===== src/rtl/id_ex_pipe_reg.sv =====
// ID/EX pipeline register with stall hold, flush-to-bubble, WB write-through
// bypass on both source operands, and a saturating bubble counter.
module id_ex_pipe_reg #(
  parameter int XLEN    = 32,
  parameter int REG_AW  = 5,
  parameter int ALUOP_W = 4,
  parameter int CNT_W   = 16
) (
  input  logic               clk,
  input  logic               rst_n,
  input  logic               stall,
  input  logic               flush,
  input  logic               id_valid,
  input  logic [XLEN-1:0]    id_pc,
  input  logic [XLEN-1:0]    id_read_data_1,
  input  logic [XLEN-1:0]    id_read_data_2,
  input  logic [XLEN-1:0]    id_imm,
  input  logic [REG_AW-1:0]  id_rs1,
  input  logic [REG_AW-1:0]  id_rs2,
  input  logic [REG_AW-1:0]  id_rd,
  input  logic               id_alu_src,
  input  logic [ALUOP_W-1:0] id_alu_op,
  input  logic               id_reg_write,
  input  logic               id_mem_read,
  input  logic               id_mem_write,
  input  logic               id_mem_to_reg,
  input  logic               id_branch,
  input  logic               id_jump,
  input  logic               wb_reg_write,
  input  logic [REG_AW-1:0]  wb_rd,
  input  logic [XLEN-1:0]    wb_write_data,
  output logic               ex_valid,
  output logic [XLEN-1:0]    ex_pc,
  output logic [XLEN-1:0]    ex_read_data_1,
  output logic [XLEN-1:0]    ex_read_data_2,
  output logic [XLEN-1:0]    ex_imm,
  output logic [REG_AW-1:0]  ex_rs1,
  output logic [REG_AW-1:0]  ex_rs2,
  output logic [REG_AW-1:0]  ex_rd,
  output logic               ex_alu_src,
  output logic [ALUOP_W-1:0] ex_alu_op,
  output logic               ex_reg_write,
  output logic               ex_mem_read,
  output logic               ex_mem_write,
  output logic               ex_mem_to_reg,
  output logic               ex_branch,
  output logic               ex_jump,
  output logic [CNT_W-1:0]   bubble_count
);

  logic            bypass_1;
  logic            bypass_2;
  logic [XLEN-1:0] fwd_data_1;
  logic [XLEN-1:0] fwd_data_2;

  // x0 is hardwired to zero, so a WB "write" to it must never reach EX
  assign bypass_1   = wb_reg_write && (wb_rd != '0) && (wb_rd == id_rs1);
  assign bypass_2   = wb_reg_write && (wb_rd != '0) && (wb_rd == id_rs2);
  assign fwd_data_1 = bypass_1 ? wb_write_data : id_read_data_1;
  assign fwd_data_2 = bypass_2 ? wb_write_data : id_read_data_2;

  always_ff @(posedge clk or negedge rst_n) begin
    if (!rst_n) begin
      ex_valid       <= 1'b0;
      ex_pc          <= '0;
      ex_read_data_1 <= '0;
      ex_read_data_2 <= '0;
      ex_imm         <= '0;
      ex_rs1         <= '0;
      ex_rs2         <= '0;
      ex_rd          <= '0;
      ex_alu_src     <= 1'b0;
      ex_alu_op      <= '0;
      ex_reg_write   <= 1'b0;
      ex_mem_read    <= 1'b0;
      ex_mem_write   <= 1'b0;
      ex_mem_to_reg  <= 1'b0;
      ex_branch      <= 1'b0;
      ex_jump        <= 1'b0;
      bubble_count   <= '0;
    end else if (flush) begin
      // A bubble is an all-zero word so downstream logic sees no stray state
      ex_valid       <= 1'b0;
      ex_pc          <= '0;
      ex_read_data_1 <= '0;
      ex_read_data_2 <= '0;
      ex_imm         <= '0;
      ex_rs1         <= '0;
      ex_rs2         <= '0;
      ex_rd          <= '0;
      ex_alu_src     <= 1'b0;
      ex_alu_op      <= '0;
      ex_reg_write   <= 1'b0;
      ex_mem_read    <= 1'b0;
      ex_mem_write   <= 1'b0;
      ex_mem_to_reg  <= 1'b0;
      ex_branch      <= 1'b0;
      ex_jump        <= 1'b0;
      if (bubble_count != '1) begin
        bubble_count <= bubble_count + CNT_W'(1);
      end
    end else if (!stall) begin
      ex_valid       <= id_valid;
      ex_pc          <= id_pc;
      ex_read_data_1 <= fwd_data_1;
      ex_read_data_2 <= fwd_data_2;
      ex_imm         <= id_imm;
      ex_rs1         <= id_rs1;
      ex_rs2         <= id_rs2;
      ex_rd          <= id_rd;
      ex_alu_src     <= id_alu_src;
      ex_alu_op      <= id_alu_op;
      // Side-effecting controls of an invalid slot are squashed here
      ex_reg_write   <= id_reg_write & id_valid;
      ex_mem_read    <= id_mem_read  & id_valid;
      ex_mem_write   <= id_mem_write & id_valid;
      ex_mem_to_reg  <= id_mem_to_reg;
      ex_branch      <= id_branch    & id_valid;
      ex_jump        <= id_jump      & id_valid;
    end
  end

endmodule

===== config.mk =====
export PLATFORM = asap7
export DESIGN_NAME = id_ex_pipe_reg
export DESIGN_NICKNAME = d
export VERILOG_FILES = /design/src/rtl/id_ex_pipe_reg.sv
export SDC_FILE = /design/constraint.sdc
export NUM_CORES = 1
export LEC_CHECK = 0
export BUFFER_PORTS_ARGS = -buffer_cell BUFx2_ASAP7_75t_R
export CORE_MARGIN = 0.5
export CORE_UTILIZATION = 52
export CORNER = TC
export CTS_CLUSTER_DIAMETER = 8
export DETAILED_ROUTE_END_ITERATION = 6
export HOLD_SLACK_MARGIN = 6.0
export PLACE_DENSITY = 0.82
export SLEW_MARGIN = 20
export SYNTH_ARGS = -nofsm -noshare
export SYNTH_HDL_FRONTEND = slang
export SYNTH_SLANG_ARGS = --single-unit

===== constraint.sdc =====
# times in ps, capacitances in fF
create_clock -name clk -period 330 [get_ports clk]
set_input_delay 66 -clock clk [delete_from_list [all_inputs] [get_ports clk]]
set_output_delay 66 -clock clk [all_outputs]
set_load 1 [all_outputs]

# --- Yosys cells after proc, flatten, opt, wreduce, memory -nomap -nowiden ---
# Index checks and enable logic that the tools add are counted.
classes:
  add_sub_neg: 1
  eq_ne: 4
  muxes: 34
  n_bitwise: 5
  n_reduce_logical: 5
op_table:
  columns: ["cell", "count"]
  rows:
  - ["32-bit 2-to-1 mux", 10]
  - ["5-bit 2-to-1 mux", 6]
  - ["16-bit by 1-bit adder with 16-bit output, second input constant", 1]
  - ["1-bit 2-to-1 mux", 16]
  - ["16-bit inequality test, second input constant", 1]
  - ["5-bit == test", 2]
  - ["4-bit 2-to-1 mux", 2]
  - ["1-bit bitwise AND", 5]
  - ["5-bit nonzero test", 1]
  - ["1-bit logical AND", 3]
  - ["2-bit by 1-bit inequality test with 1-bit output, second input constant", 1]
  - ["2-bit AND reduction", 1]
totals:
  regBits: 171
  in_bits: 197
  out_inout_bits: 171
  wordCells: 66

# --- Depth between registers and ports, before layout ---
# Gate-level depths: netlist of the first run.
logic_depth:
  word_depth: 6
  depth_mapped: 6
  depth_no_buf: 4

# --- Least setup slack after synthesis of the first run ---
# No wires, ideal clock.
synth_timing:
  path_kind: "flip-flop to flip-flop"
  start: "register bubble_count[1]"
  end: "register bubble_count[15]"
  setup_ps: 27.8
  arrival_ps: 245.0
  t_required_ps: 302.2
  path_slack_ps: 57.1
  stages_incl_launch_ff: 5
  n_path_buf: 0
  period_less_slack_ps: 272.9
  cell_sequence: "DFFASRHQNx1 -> OR5x1 -> OR3x1 -> OR5x1 -> OAI21x1"
synth_between:
  elab_chain_len: 2
  word_cells_on_any_way: 3
  classes_between: "add/sub (1); eq/ne (1); reduce/logical (1)"
synth_lines:
  columns: ["element", "line", "text"]
  rows:
  - ["from (decl)", "48", "output logic [CNT_W-1:0] bubble_count"]
  - ["from (signal assigned)", "100", "bubble_count <= bubble_count + CNT_W'(1);"]
  - ["branches (longest 2 deep; another with 16-bit by 1-bit adder with 16-bit output)", null, null]
# Parallel ways; which one is timed is not known.
# A chain may end at the register's enable or synchronous reset.

# --- Worst setup path after layout of the first run ---
layout_timing:
  start: "register bubble_count[11]"
  end: "register bubble_count[0]"
layout_between:
  elab_chain_len: 2
layout_lines:
  columns: ["element", "line", "text"]
  rows:
  - ["16-bit inequality test", "99", "if (bubble_count != '1) begin"]
  - ["2-bit AND reduction (no source line)", null, null]
# No other way between the ends.

==> impl_results.md, run 1 <==
- Post CTS Setup Buffer Count: 0
- Largest net degree at the start of global routing: 92
- Worst Hold Class: input pin to flip-flop
- H-tree level count: 4
- Row cnt: slightly below 60
- Mapped Area: roughly 140 sq um
- Avg Cell Area, Syn: approximately 0.14 sq um
- Tmin final: roughly 280 ps
- MaxCap Viol Count: 0
- Clock Latency Late Sink: between 80 and 90 ps
- Status: finished clean
- Worst Max-Slew Pin Slew: ~150 ps
- RSZ-0062 raised after global routing: no
- Part of the power in registers: 0.360
- Logic pwr share: 0.269
- CTS max path bufs: 2
- Routed wl M3: 1480 microns
- Total Nets Final: 1708
- Ant. Diodes: 0
- DP HPWL: roughly 2300 microns
- Crit Path Max Fanout: 6
- Sink Count: 171
- Yosys reg bits: roughly 170
- Die Area: 295 sq um
- Syn. warnings: 1
- Die Y: 17.2 microns
- Final Max Slew Viols: 0
- Total core area: approximately 260 sq um
- Rel. slew slack: 0.523
- WL M2: between 1000 and 1500 microns
- Setup TNS: 0 ps
- Period utilization: 0.853
- Final-layout fill cell count: approximately 1.3k
- Layout area overhead: 30.3%
- Final Setup Violations: 0
- CTS root buf: BUFx4
- First-pass GRT wire length: slightly above 5000 microns
- Switching share of power: 0.334
- Vias in the first global route: about 11k
- Share of cells above drive strength 1: 0.543
- M4 WL: between 400 and 500 microns
- Async SR Flop Fraction: 1.00
- Wire length per cell: 1.97 microns
- Via count: between 10k and 15k
- P_sw: slightly below 500 uW
- Synth cell types: 28
- Starting density of the core: 0.530
- Final GP Congestion: roughly 0.60
- Initial drt markers: about 310
- Total grt overflow: 0
- Final Power: approximately 1.5 mW
- Arr. time, crit path: about 350 ps
- CP Class: flip-flop to flip-flop
- CP Launch Type: flip-flop
- Die Wd: around 17 microns
- Critical path required time: ~400 ps
- Post-synth top flop: DFFASRHQNx1
- Hold Buf Count CTS: 1
- FF+latch area: approximately 65 sq um
- Clock-pin slew on the worst setup and hold paths: approximately 23 ps
- Gr usage total: 0.132
- 1st-pass router iterations: 5
- CTS tree: built
- Sequential cell area fraction in the yosys report: 0.477
- Syn Inst Count: roughly 1.0k
- Compound-cell area share of the yosys netlist: 0.169
- Hold Crit Depth: 3
- Post-synthesis simple-gate area fraction: 0.228
- Port Buffer Count: ~370
- Area of the multi-input gates: between 50 and 60 sq um
- Post-synthesis adder-cell area fraction: 0
- Routed vias/inst: about 6.8
- Pre-CTS WS: 10.6 ps
- Pwr Density: around 8000 mW/mm^2
- Fraction of synthesized cell area in xor and xnor cells: 0.0237
- Skew final: ~6.6 ps
- I/O Pins: 368
- Routed Antenna Nets: 0
- Internal: approximately 970 uW
- Routed WL: approximately 3200 microns
- Critical Path Sink Type: flip-flop
- VDD IR max: between 3 and 4 mV
- Clock Power Share: 0.370
- Static Leak: ~130 nW
- Top routing layer in use: M5
- Maximum clock rate: roughly 3.6 GHz
- Post-CTS Resized: 0
- Main combinational cell family by area after synthesis: simple AND/OR/NAND/NOR gates
- Fin. Hold Viols: 0
- Setup ws final: 48.5 ps
- CTS Buf Count: 17
- # DRC: 0
- Reg2reg path depth: 4
-- per-stage QoR --
stage / hold WS [ps] / utilization / instance area [sq um] / std cells
5_1_grt: 10.2 / 0.690 / 177 / 1642
3_3_place_gp: 59.2 / 0.666 / 171 / 1608
4_1_cts: 8.60 / 0.690 / 177 / 1641
2_1_floorplan: 44.8 / - / 143 / 1175
3_5_place_dp: 60.2 / 0.666 / 171 / 1608
6_report: 12.8 / 0.690 / 177 / 1642
-- synth_stat cells, types with 2 or more instances --
cell | n | share of area
XNOR2x2 | 9 | 0.011
OA21x2 | 67 | 0.050
DFFASRHQNx1 | 171 | 0.48
OR4x1 | 64 | 0.048
BUFx2 | 56 | 0.030
NOR2x1 | 9 | 0.0058
OA211x2 | 64 | 0.055
OR5x2 | 3 | 0.0029
AND4x1 | 2 | 0.0015
INVx1 | 173 | 0.056
OR5x1 | 4 | 0.0034
BUFx6f | 6 | 0.0064
OR4x2 | 4 | 0.0034
XOR2x2 | 10 | 0.012
AO22x1 | 5 | 0.0048
AND2x2 | 178 | 0.11
AOI21x1 | 3 | 0.0026
OR3x1 | 3 | 0.0019
BUFx3 | 15 | 0.0097
AND3x1 | 2 | 0.0013
OR2x2 | 65 | 0.042
AO21x1 | 86 | 0.055
-- kinds of logic (layout without fill, tap and decap cells) --
group | count (synthesis) | in the layout
AO/OA/AOI/OAI | 226 | 226
buffers and inverters | 250 | 599
XOR/XNOR | 20 | 20
other | 1 | 171
flip-flops | 171 | 171
AND/OR/NAND/NOR | 337 | 337
-- power by group through the flow --
stage | Clock (mW) | Sequential [mW] | Combinational (mW)
2_1_floorplan | 0 | 0.530 | 0.251
3_3_place_gp | 0 | 0.533 | 0.386
3_5_place_dp | 0 | 0.533 | 0.389
4_1_cts | 0.540 | 0.523 | 0.390
5_1_grt | 0.558 | 0.525 | 0.410
6_report | 0.537 | 0.523 | 0.391
-- final timing paths --
path | start | end | slack (ps)
worst max-delay path | bubble_count[11] | bubble_count[0] | 49
min in group asynchronous | rst_n | bubble_count[12] | 25
worst min register to register | bubble_count[15] | bubble_count[15] | 60
worst max register to register | bubble_count[11] | bubble_count[0] | 49
max in group asynchronous | rst_n | ex_imm[11] | 200
worst min-delay path | id_imm[16] | ex_imm[16] | 13
-- layout by cell type (no fill, tap or decap), drive strengths merged --
cell | Yosys | layout
OR3 | 3 | 3
TIEHI | 1 | 171
OAI21 | 1 | 1
NAND3 | 1 | 1
INV | 173 | 181
AND2 | 178 | 178
NOR2 | 9 | 9
OR2 | 65 | 65
AO22 | 5 | 5
XOR2 | 10 | 10
AO21 | 86 | 86
NAND2 | 1 | 1
DFFASRHQN | 171 | 171
XNOR2 | 10 | 10
OR5 | 7 | 7
BUF | 77 | 414
AND4 | 2 | 2
CKINVDC | 0 | 4
OA21 | 67 | 67
NOR3 | 1 | 1
OR4 | 68 | 68
OA211 | 64 | 64
AOI21 | 3 | 3
AND3 | 2 | 2
-- layer usage --
layer,track usage,vias up
M1,-,4078
M2,0.304,5779
M3,0.246,1005
M4,0.0567,235
M5,0.0510,0
M6,0,0
M7,0,-
-- worst max-delay path, cell delays in order (launching register included) --
cell and delay [ps]:
DFFASRHQNx1 79, OR5x1 61, OR5x1 60, AND2x2 31, XNOR2x2 29
-- area by class of cell --
type,count,area share
Clock buffer,20,0.0216
Timing Repair Buffer,394,0.171
Multi-Input combinational cell,583,0.323
Clock inverter,12,0.0131
Tap cell,118,0.0194
Tie cell,171,0.0423
Inverter,173,0.0432
Sequential cell,171,0.366
Power figures use the tool's default switching activity.
==> run 2, diff against run 1 <==
--- a/config.mk
+++ b/config.mk
@@ -12,8 +12,8 @@
 export CTS_CLUSTER_DIAMETER = 8
 export DETAILED_ROUTE_END_ITERATION = 6
 export HOLD_SLACK_MARGIN = 6.0
+export MAX_ROUTING_LAYER = M5
 export PLACE_DENSITY = 0.82
-export SLEW_MARGIN = 20
 export SYNTH_ARGS = -nofsm -noshare
 export SYNTH_HDL_FRONTEND = slang
 export SYNTH_SLANG_ARGS = --single-unit
==> run 2 against run 1 <==
  * Routed wire length grew 1.1%
  * Global-route usage grew 4.0 points
  * Utilization shrank 0.068 points
  * Setup slack lost 5.4 ps
  * Register-to-register slack lost 5 ps
  * Cell count is the same
  * Clock skew grew 0.35 ps
  * Clock power shrank 2%
  * Sequential cell count is the same
  * Combinational power is essentially flat
  * Non-clock buffer count is the same
  * Via count shrank 0.33%
==> impl_results.md, run 2 (synthesis gave the netlist of run 1 again) <==
- Status: finished clean
- Post CTS Setup Buffer Count: 0 (unchanged)
- Total grt overflow: 0 (unchanged)
- Port Buffer Count: 367 (unchanged)
- Tmin final: 287 ps (+5.42 ps)
- Final Setup Violations: 0 (unchanged)
- Via count: 11.1k (-0.33%)
- Wire length per cell: 1.99 microns (+1.1%)
- Clock-pin slew on the worst setup and hold paths: 21 ps (about the same)
- CP Cell Sequence: OR5x1 -> OR5x1 -> AND4x1 -> XNOR2x2
- Skew final: 6.97 ps (+0.355 ps)
- Largest net degree at the start of global routing: 125 (+36%)
- WL M2: 1110 microns (+1.5%)
- Crit Path Max Fanout: 6 (unchanged)
- 1st-pass router iterations: 4 (-1)
- Ant. Diodes: 0 (unchanged)
- Post-CTS Resized: 0 (unchanged)
- Sink Count: 171 (unchanged)
- Final GP Congestion: 0.628 (+5.0%)
- Die Y: 17.2 microns (unchanged)
- Most common cell after layout, fill and taps aside: BUFx2
- Critical Path Max Stage Delay: 80 ps (+2 ps)
- Area of placed instances: 170 sq um (-0.15%)
- Slowest-stage cell, CP: DFFASRHQNx1
- Rel. slew slack: 0.199 (-0.324)
- Vias in the first global route: 10.4k (-1.2%)
- Initial drt markers: 243 (-22%)
- I/O Pins: 368 (unchanged)
- CP Class: flip-flop to flip-flop
- Total core area: 256 sq um (unchanged)
- Layout area overhead: 30.2% (about the same)
- Die Area: 295 sq um (unchanged)
- Die Wd: 17.2 microns (unchanged)
- Routed Antenna Nets: 0 (unchanged)
- Gr usage total: 0.172 (+0.0403)
- CTS tree: built
- Final Max Slew Viols: 0 (unchanged)
- Setup TNS: 0 ps (unchanged)
- Maximum clock rate: 3.49 GHz (-1.9%)
- Final-layout fill cell count: 1362 (+1.4%)
- Static Leak: 132 nW (-0.53%)
- Critical path required time: 395 ps (about the same)
- Clock Latency Late Sink: 86 ps (about the same)
- CTS Buf Count: 17 (unchanged)
- Routed wl M3: 1500 microns (+1.6%)
- Final Power: 1.44 mW (-0.79%)
- Top Family by Delay on Critical Path: simple AND/OR/NAND/NOR gates
- DP HPWL: 2360 microns (+1.3%)
- Arr. time, crit path: 352 ps (+5 ps)
- CTS max path bufs: 2 (unchanged)
- M4 WL: 469 microns (-1.9%)
- RSZ-0062 raised after global routing: no
- Worst Hold Class: input pin to flip-flop
- CP Buf/Inv Count: 0 (unchanged)
- CTS root buf: BUFx4
- CP Launch Type: flip-flop
- Total Nets Final: 1708 (unchanged)
- Fin util: 0.690 (about the same)
- Critical Path Sink Type: flip-flop
- Share of cells above drive strength 1: 0.543 (unchanged)
- Worst Max-Slew Pin Slew: 256 ps (+104 ps)
- Routed vias/inst: 6.74 (-0.33%)
- Most used cell, CP: OR5x1
- Period utilization: 0.869 (+0.0164)
- Routed WL: 3260 microns (+1.1%)
- Starting density of the core: 0.530 (unchanged)
- Final Cell Area: 177 sq um (about the same)
- Pwr Density: 8140 mW/mm^2 (-0.69%)
- MaxCap Viol Count: 0 (unchanged)
- First-pass GRT wire length: 5120 microns (about the same)
- H-tree level count: 4 (unchanged)
- Hold Buf Count CTS: 3 (+2)
- Commonest cells after routing, fill and taps aside: 369 x BUFx2, 178 x AND2x2, 171 x INVx1, 171 x DFFASRHQNx1, 171 x TIEHIx1
- # DRC: 0 (unchanged)
- Fin. Hold Viols: 0 (unchanged)
- Row cnt: 59 (unchanged)
- VDD IR max: 4.09 mV (+15%)
-- run 2: cell types whose count changed in the layout (fill, tap and decap cells not counted), sizes merged --
cell | previous run | this run
CKINVDC | 4 | 5
BUF | 414 | 413
-- run 2: path summary, 6_finish.rpt --
kind / cells after the start / startpoint / slack, ps / to
setup / recovery: 4 / bubble_count[11] / 43 / bubble_count[6]
hold / removal: 3 / id_pc[15] / 13 / ex_pc[15]
hold reg to reg: 1 / bubble_count[15] / 61 / bubble_count[15]
min in group asynchronous: 3 / rst_n / 17 / ex_read_data_2[6]
setup reg to reg: 4 / bubble_count[11] / 43 / bubble_count[6]
max in group asynchronous: 4 / rst_n / 222 / ex_pc[29]
-- run 2: cell type report --
| cell class | instances | area [sq um] | area share |
|---|---|---|---|
| Tie cell | 171 | 7.48 | 0.0423 |
| Multi-Input combinational cell | 583 | 57.1 | 0.323 |
| Inverter | 173 | 7.64 | 0.0432 |
| Clock inverter | 13 | 2.54 | 0.0144 |
| Tap cell | 118 | 3.44 | 0.0195 |
| Clock buffer | 19 | 3.62 | 0.0205 |
| Sequential cell | 171 | 64.8 | 0.367 |
| Timing Repair Buffer | 394 | 30.1 | 0.170 |
-- run 2: per-stage QoR --
| stage | hold slack [ps] | setup WS [ps] | cells |
|---|---|---|---|
| detailed placement | 60.8 | 17.0 | 1607 |
| CTS | 12.8 | 45.8 | 1642 |
| global placement | 59.5 | 18.4 | 1607 |
| finish | 13.4 | 43.1 | 1642 |
| global route | 7.51 | 37.3 | 1642 |
| floorplan | 44.8 | 57.1 | 1175 |
-- run 2: power breakdown --
group          total [mW]  switching [mW]  internal [mW]
Combinational       0.391           0.181          0.210
Sequential          0.523          0.0327          0.490
Clock               0.525           0.272          0.254
Total                1.44           0.485          0.954
-- run 2: worst reg2reg max path, stage by stage (launching register included) --
cell         delay (ps)
DFFASRHQNx1          80
OR5x1                63
OR5x1                61
AND4x1               32
XNOR2x2              30
-- run 2: routing by layer --
layer / vias up / share of wire / global-route usage
M1: 4078 / - / -
M2: 5776 / 0.34 / 0.309
M3: 981 / 0.46 / 0.247
M4: 225 / 0.14 / 0.0521
M5: 0 / 0.056 / 0.0505
M6: 0 / 0 / -
M7: - / 0 / -
==> run 3, diff against run 2 <==
--- a/config.mk
+++ b/config.mk
@@ -5,9 +5,10 @@
 export SDC_FILE = /design/constraint.sdc
 export NUM_CORES = 1
 export LEC_CHECK = 0
+export ABC_AREA = 1
 export BUFFER_PORTS_ARGS = -buffer_cell BUFx2_ASAP7_75t_R
 export CORE_MARGIN = 0.5
-export CORE_UTILIZATION = 52
+export CORE_UTILIZATION = 51
 export CORNER = TC
 export CTS_CLUSTER_DIAMETER = 8
 export DETAILED_ROUTE_END_ITERATION = 6
==> run 3 against run 2 <==
  * Sequential cell count unchanged
  * Sequential share of layout area down 1.8 points
  * Clock skew fell by 0.33 ps
  * Sequential power fell by 5.0%
  * Highest routed layer unchanged
==> impl_results.md, run 3 <==
- Final Max Slew Viols: 0 (unchanged)
- Worst r2r src: bubble_count[3]
- Clock-pin slew on the worst setup and hold paths: 19 ps (-2 ps)
- First-pass GRT wire length: 5330 microns (+4.0%)
- Routed WL: 3430 microns (+5.1%)
- Skew final: 6.65 ps (-0.325 ps)
- Critical Path Sink Type: flip-flop
- 1st-pass router iterations: 3 (-1)
- Final-layout fill cell count: 1038 (-24%)
- Final Power: 1.46 mW (+1.5%)
- Share of cells above drive strength 1: 0.428 (-0.115)
- Top cells by count, synth: 171 x DFFASRHQNx1, 170 x INVx1, 129 x OAI21x1, 86 x AO22x1, 69 x NAND2x1
- Hold Crit Depth: 3 (unchanged)
- Fin. Hold Viols: 0 (unchanged)
- Worst Max-Slew Pin Slew: 172 ps (-83.9 ps)
- Reg2reg path depth: 7 (+3)
- Synth cell types: 29 (+3.6%)
- Ant. Diodes: 0 (unchanged)
- Starting density of the core: 0.515 (-0.0144)
- Routed Antenna Nets: 0 (unchanged)
- Gr usage total: 0.192 (+0.0199)
- Static Leak: 129 nW (-2.0%)
- DP HPWL: 2360 microns (+0.25%)
- Syn Inst Count: 829 (-18%)
- Maximum clock rate: 3.39 GHz (-2.7%)
- VDD IR max: 3.96 mV (-3.2%)
- Avg Cell Area, Syn: 0.153 sq um (+13%)
- Sink Count: 171 (unchanged)
- CP Launch Point: bubble_count[3]
- Final Cell Area: 186 sq um (+5.1%)
- Clock Latency Late Sink: 86 ps (about the same)
- CP Class: flip-flop to flip-flop
- Total grt overflow: 0 (unchanged)
- Area of placed instances: 163 sq um (-4.4%)
- Final GP Congestion: 0.673 (+7.1%)
- Die Wd: 16.8 microns (-2.3%)
- FF+latch area: 64.8 sq um (unchanged)
- H-tree level count: 4 (unchanged)
- Area of the multi-input gates: 49.9 sq um (-13%)
- Rel. slew slack: 0.461 (+0.262)
- Critical path required time: 401 ps (+6 ps)
- Setup TNS: 0 ps (unchanged)
- Syn. warnings: 1 (unchanged)
- Die Area: 281 sq um (-4.5%)
- Yosys reg bits: 171 (unchanged)
- Post-synth top area cell: DFFASRHQNx1
- CP Launch Type: flip-flop
- Total Nets Final: 1766 (+3.4%)
- Routed vias/inst: 6.50 (-3.5%)
- Via count: 11.0k (-0.18%)
- Crit Path Max Fanout: 10 (+4)
- Pwr Density: 7860 mW/mm^2 (-3.4%)
- Final Setup Violations: 0 (unchanged)
- Post CTS Setup Buffer Count: 0 (unchanged)
- Commonest cells after routing, fill and taps aside: 581 x BUFx2, 171 x DFFASRHQNx1, 171 x TIEHIx1
- Fin util: 0.755 (+0.0652)
- RSZ-0062 raised after global routing: no
- Wire length per cell: 2.02 microns (+1.6%)
- Yosys top cell area share: 0.511 (+0.0338)
- Post-synth top flop: DFFASRHQNx1
- Total core area: 246 sq um (-4.0%)
- Mapped Area: 127 sq um (-6.6%)
- Largest net degree at the start of global routing: 85 (-32%)
- Async SR Flop Fraction: 1.00 (unchanged)
- Period utilization: 0.893 (+0.0240)
- CTS Buf Count: 17 (unchanged)
- Hold_sp: wb_write_data[0]
- Hold Slack: 10.0 ps (-3.41 ps)
- Worst Hold Class: input pin to flip-flop
- Sequential cell area fraction in the yosys report: 0.511 (+0.0338)
- Port Buffer Count: 367 (unchanged)
- I/O Pins: 368 (unchanged)
- MaxCap Viol Count: 0 (unchanged)
- CTS tree: built
- CTS root buf: BUFx4
- Vias in the first global route: 10.5k (+0.49%)
- CTS max path bufs: 2 (unchanged)
- Layout area overhead: 46.4%
- Synth area leaders: DFFASRHQNx1 51%, OAI21x1 12%, AO22x1 8.9%
- Top-count cell post-synth: DFFASRHQNx1
- Die Y: 16.8 microns (-2.3%)
- Most common cell after layout, fill and taps aside: BUFx2
- Row cnt: 58 (-1.7%)
- Tmin final: 295 ps (+7.91 ps)
- Status: finished clean
- # DRC: 0 (unchanged)
- Initial drt markers: 192 (-21%)
- Arr. time, crit path: 365 ps (+13 ps)
run 3: changes by cell type after synthesis, moves of 6 or more:
cell	change
OR4x1	-64
OA21x2	-67
AO21x1	-81
BUFx2	-18
NOR2x1	+6
BUFx3	-7
AND2x2	-171
OR2x2	-65
AO22x1	+81
OAI21x1	+128
NAND2x1	+68
OA211x2	-64
AND3x1	+6
AOI21x1	+65
run 3: cell families (layout without fill, tap and decap cells):
kind of cell,after synthesis,in the layout,synth area share
AO/OA/AOI/OAI,294,294,0.279
buffers and inverters,229,812,0.0954
flip-flops,171,171,0.511
AND/OR/NAND/NOR,114,114,0.0885
XOR/XNOR,20,20,0.0254
other,1,171,0.000345
run 3: through the flow:
step	cells	setup slack, ps
after global placement	1451	40.7
after detailed placement	1451	36.7
after CTS	1688	37.3
after global routing	1698	26.7
final	1698	35.2
after floorplan	999	64.5
run 3: critical path, stage by stage, from the launching register on:
cell and delay [ps]:
DFFASRHQNx1 76, NOR2x1 32, NAND2x1 26, NOR3x1 21, AOI21x1 37, BUFx6f 34, NAND2x1 16, XOR2x2 35
run 3: final timing paths:
path | end | slack (ps)
setup / recovery | bubble_count[3] | 35
hold / removal | ex_read_data_2[0] | 10
setup reg to reg | bubble_count[3] | 35
hold reg to reg | bubble_count[11] | 66
max in group asynchronous | ex_imm[20] | 178
min in group asynchronous | ex_alu_op[3] | 19
run 3: layer usage:
layer | global-route usage | wire length (microns) | vias up
M1 | - | - | 3980
M2 | 0.329 | 1020 | 5764
M3 | 0.306 | 1740 | 1035
M4 | 0.0372 | 446 | 261
M5 | 0.0548 | 222 | 0
M6 | - | 0 | 0
M7 | - | 0 | -
run 3: area by class of cell:
type	count	area share
clock buffer	18	0.0192
clock inverter	14	0.0192
inverter	176	0.0420
multi-input combinational	428	0.269
sequential	171	0.349
tap	116	0.0182
tie	171	0.0403
timing repair buffer	604	0.244
run 3: where the power goes:
part / total (mW) / leakage, nW / switching (mW) / internal (mW)
Clock: 0.569 / 8.32 / 0.302 / 0.267
Sequential: 0.497 / 26.6 / 0.0278 / 0.469
Combinational: 0.394 / 94.2 / 0.211 / 0.184
Total: 1.46 / 129 / 0.540 / 0.920
run 3: what timing repair did:
action | 4_1_cts | 5_1_grt
hold buffers | 205 | 10
resized for setup | 0 | 0
hold endpoints to repair | 167 | 17
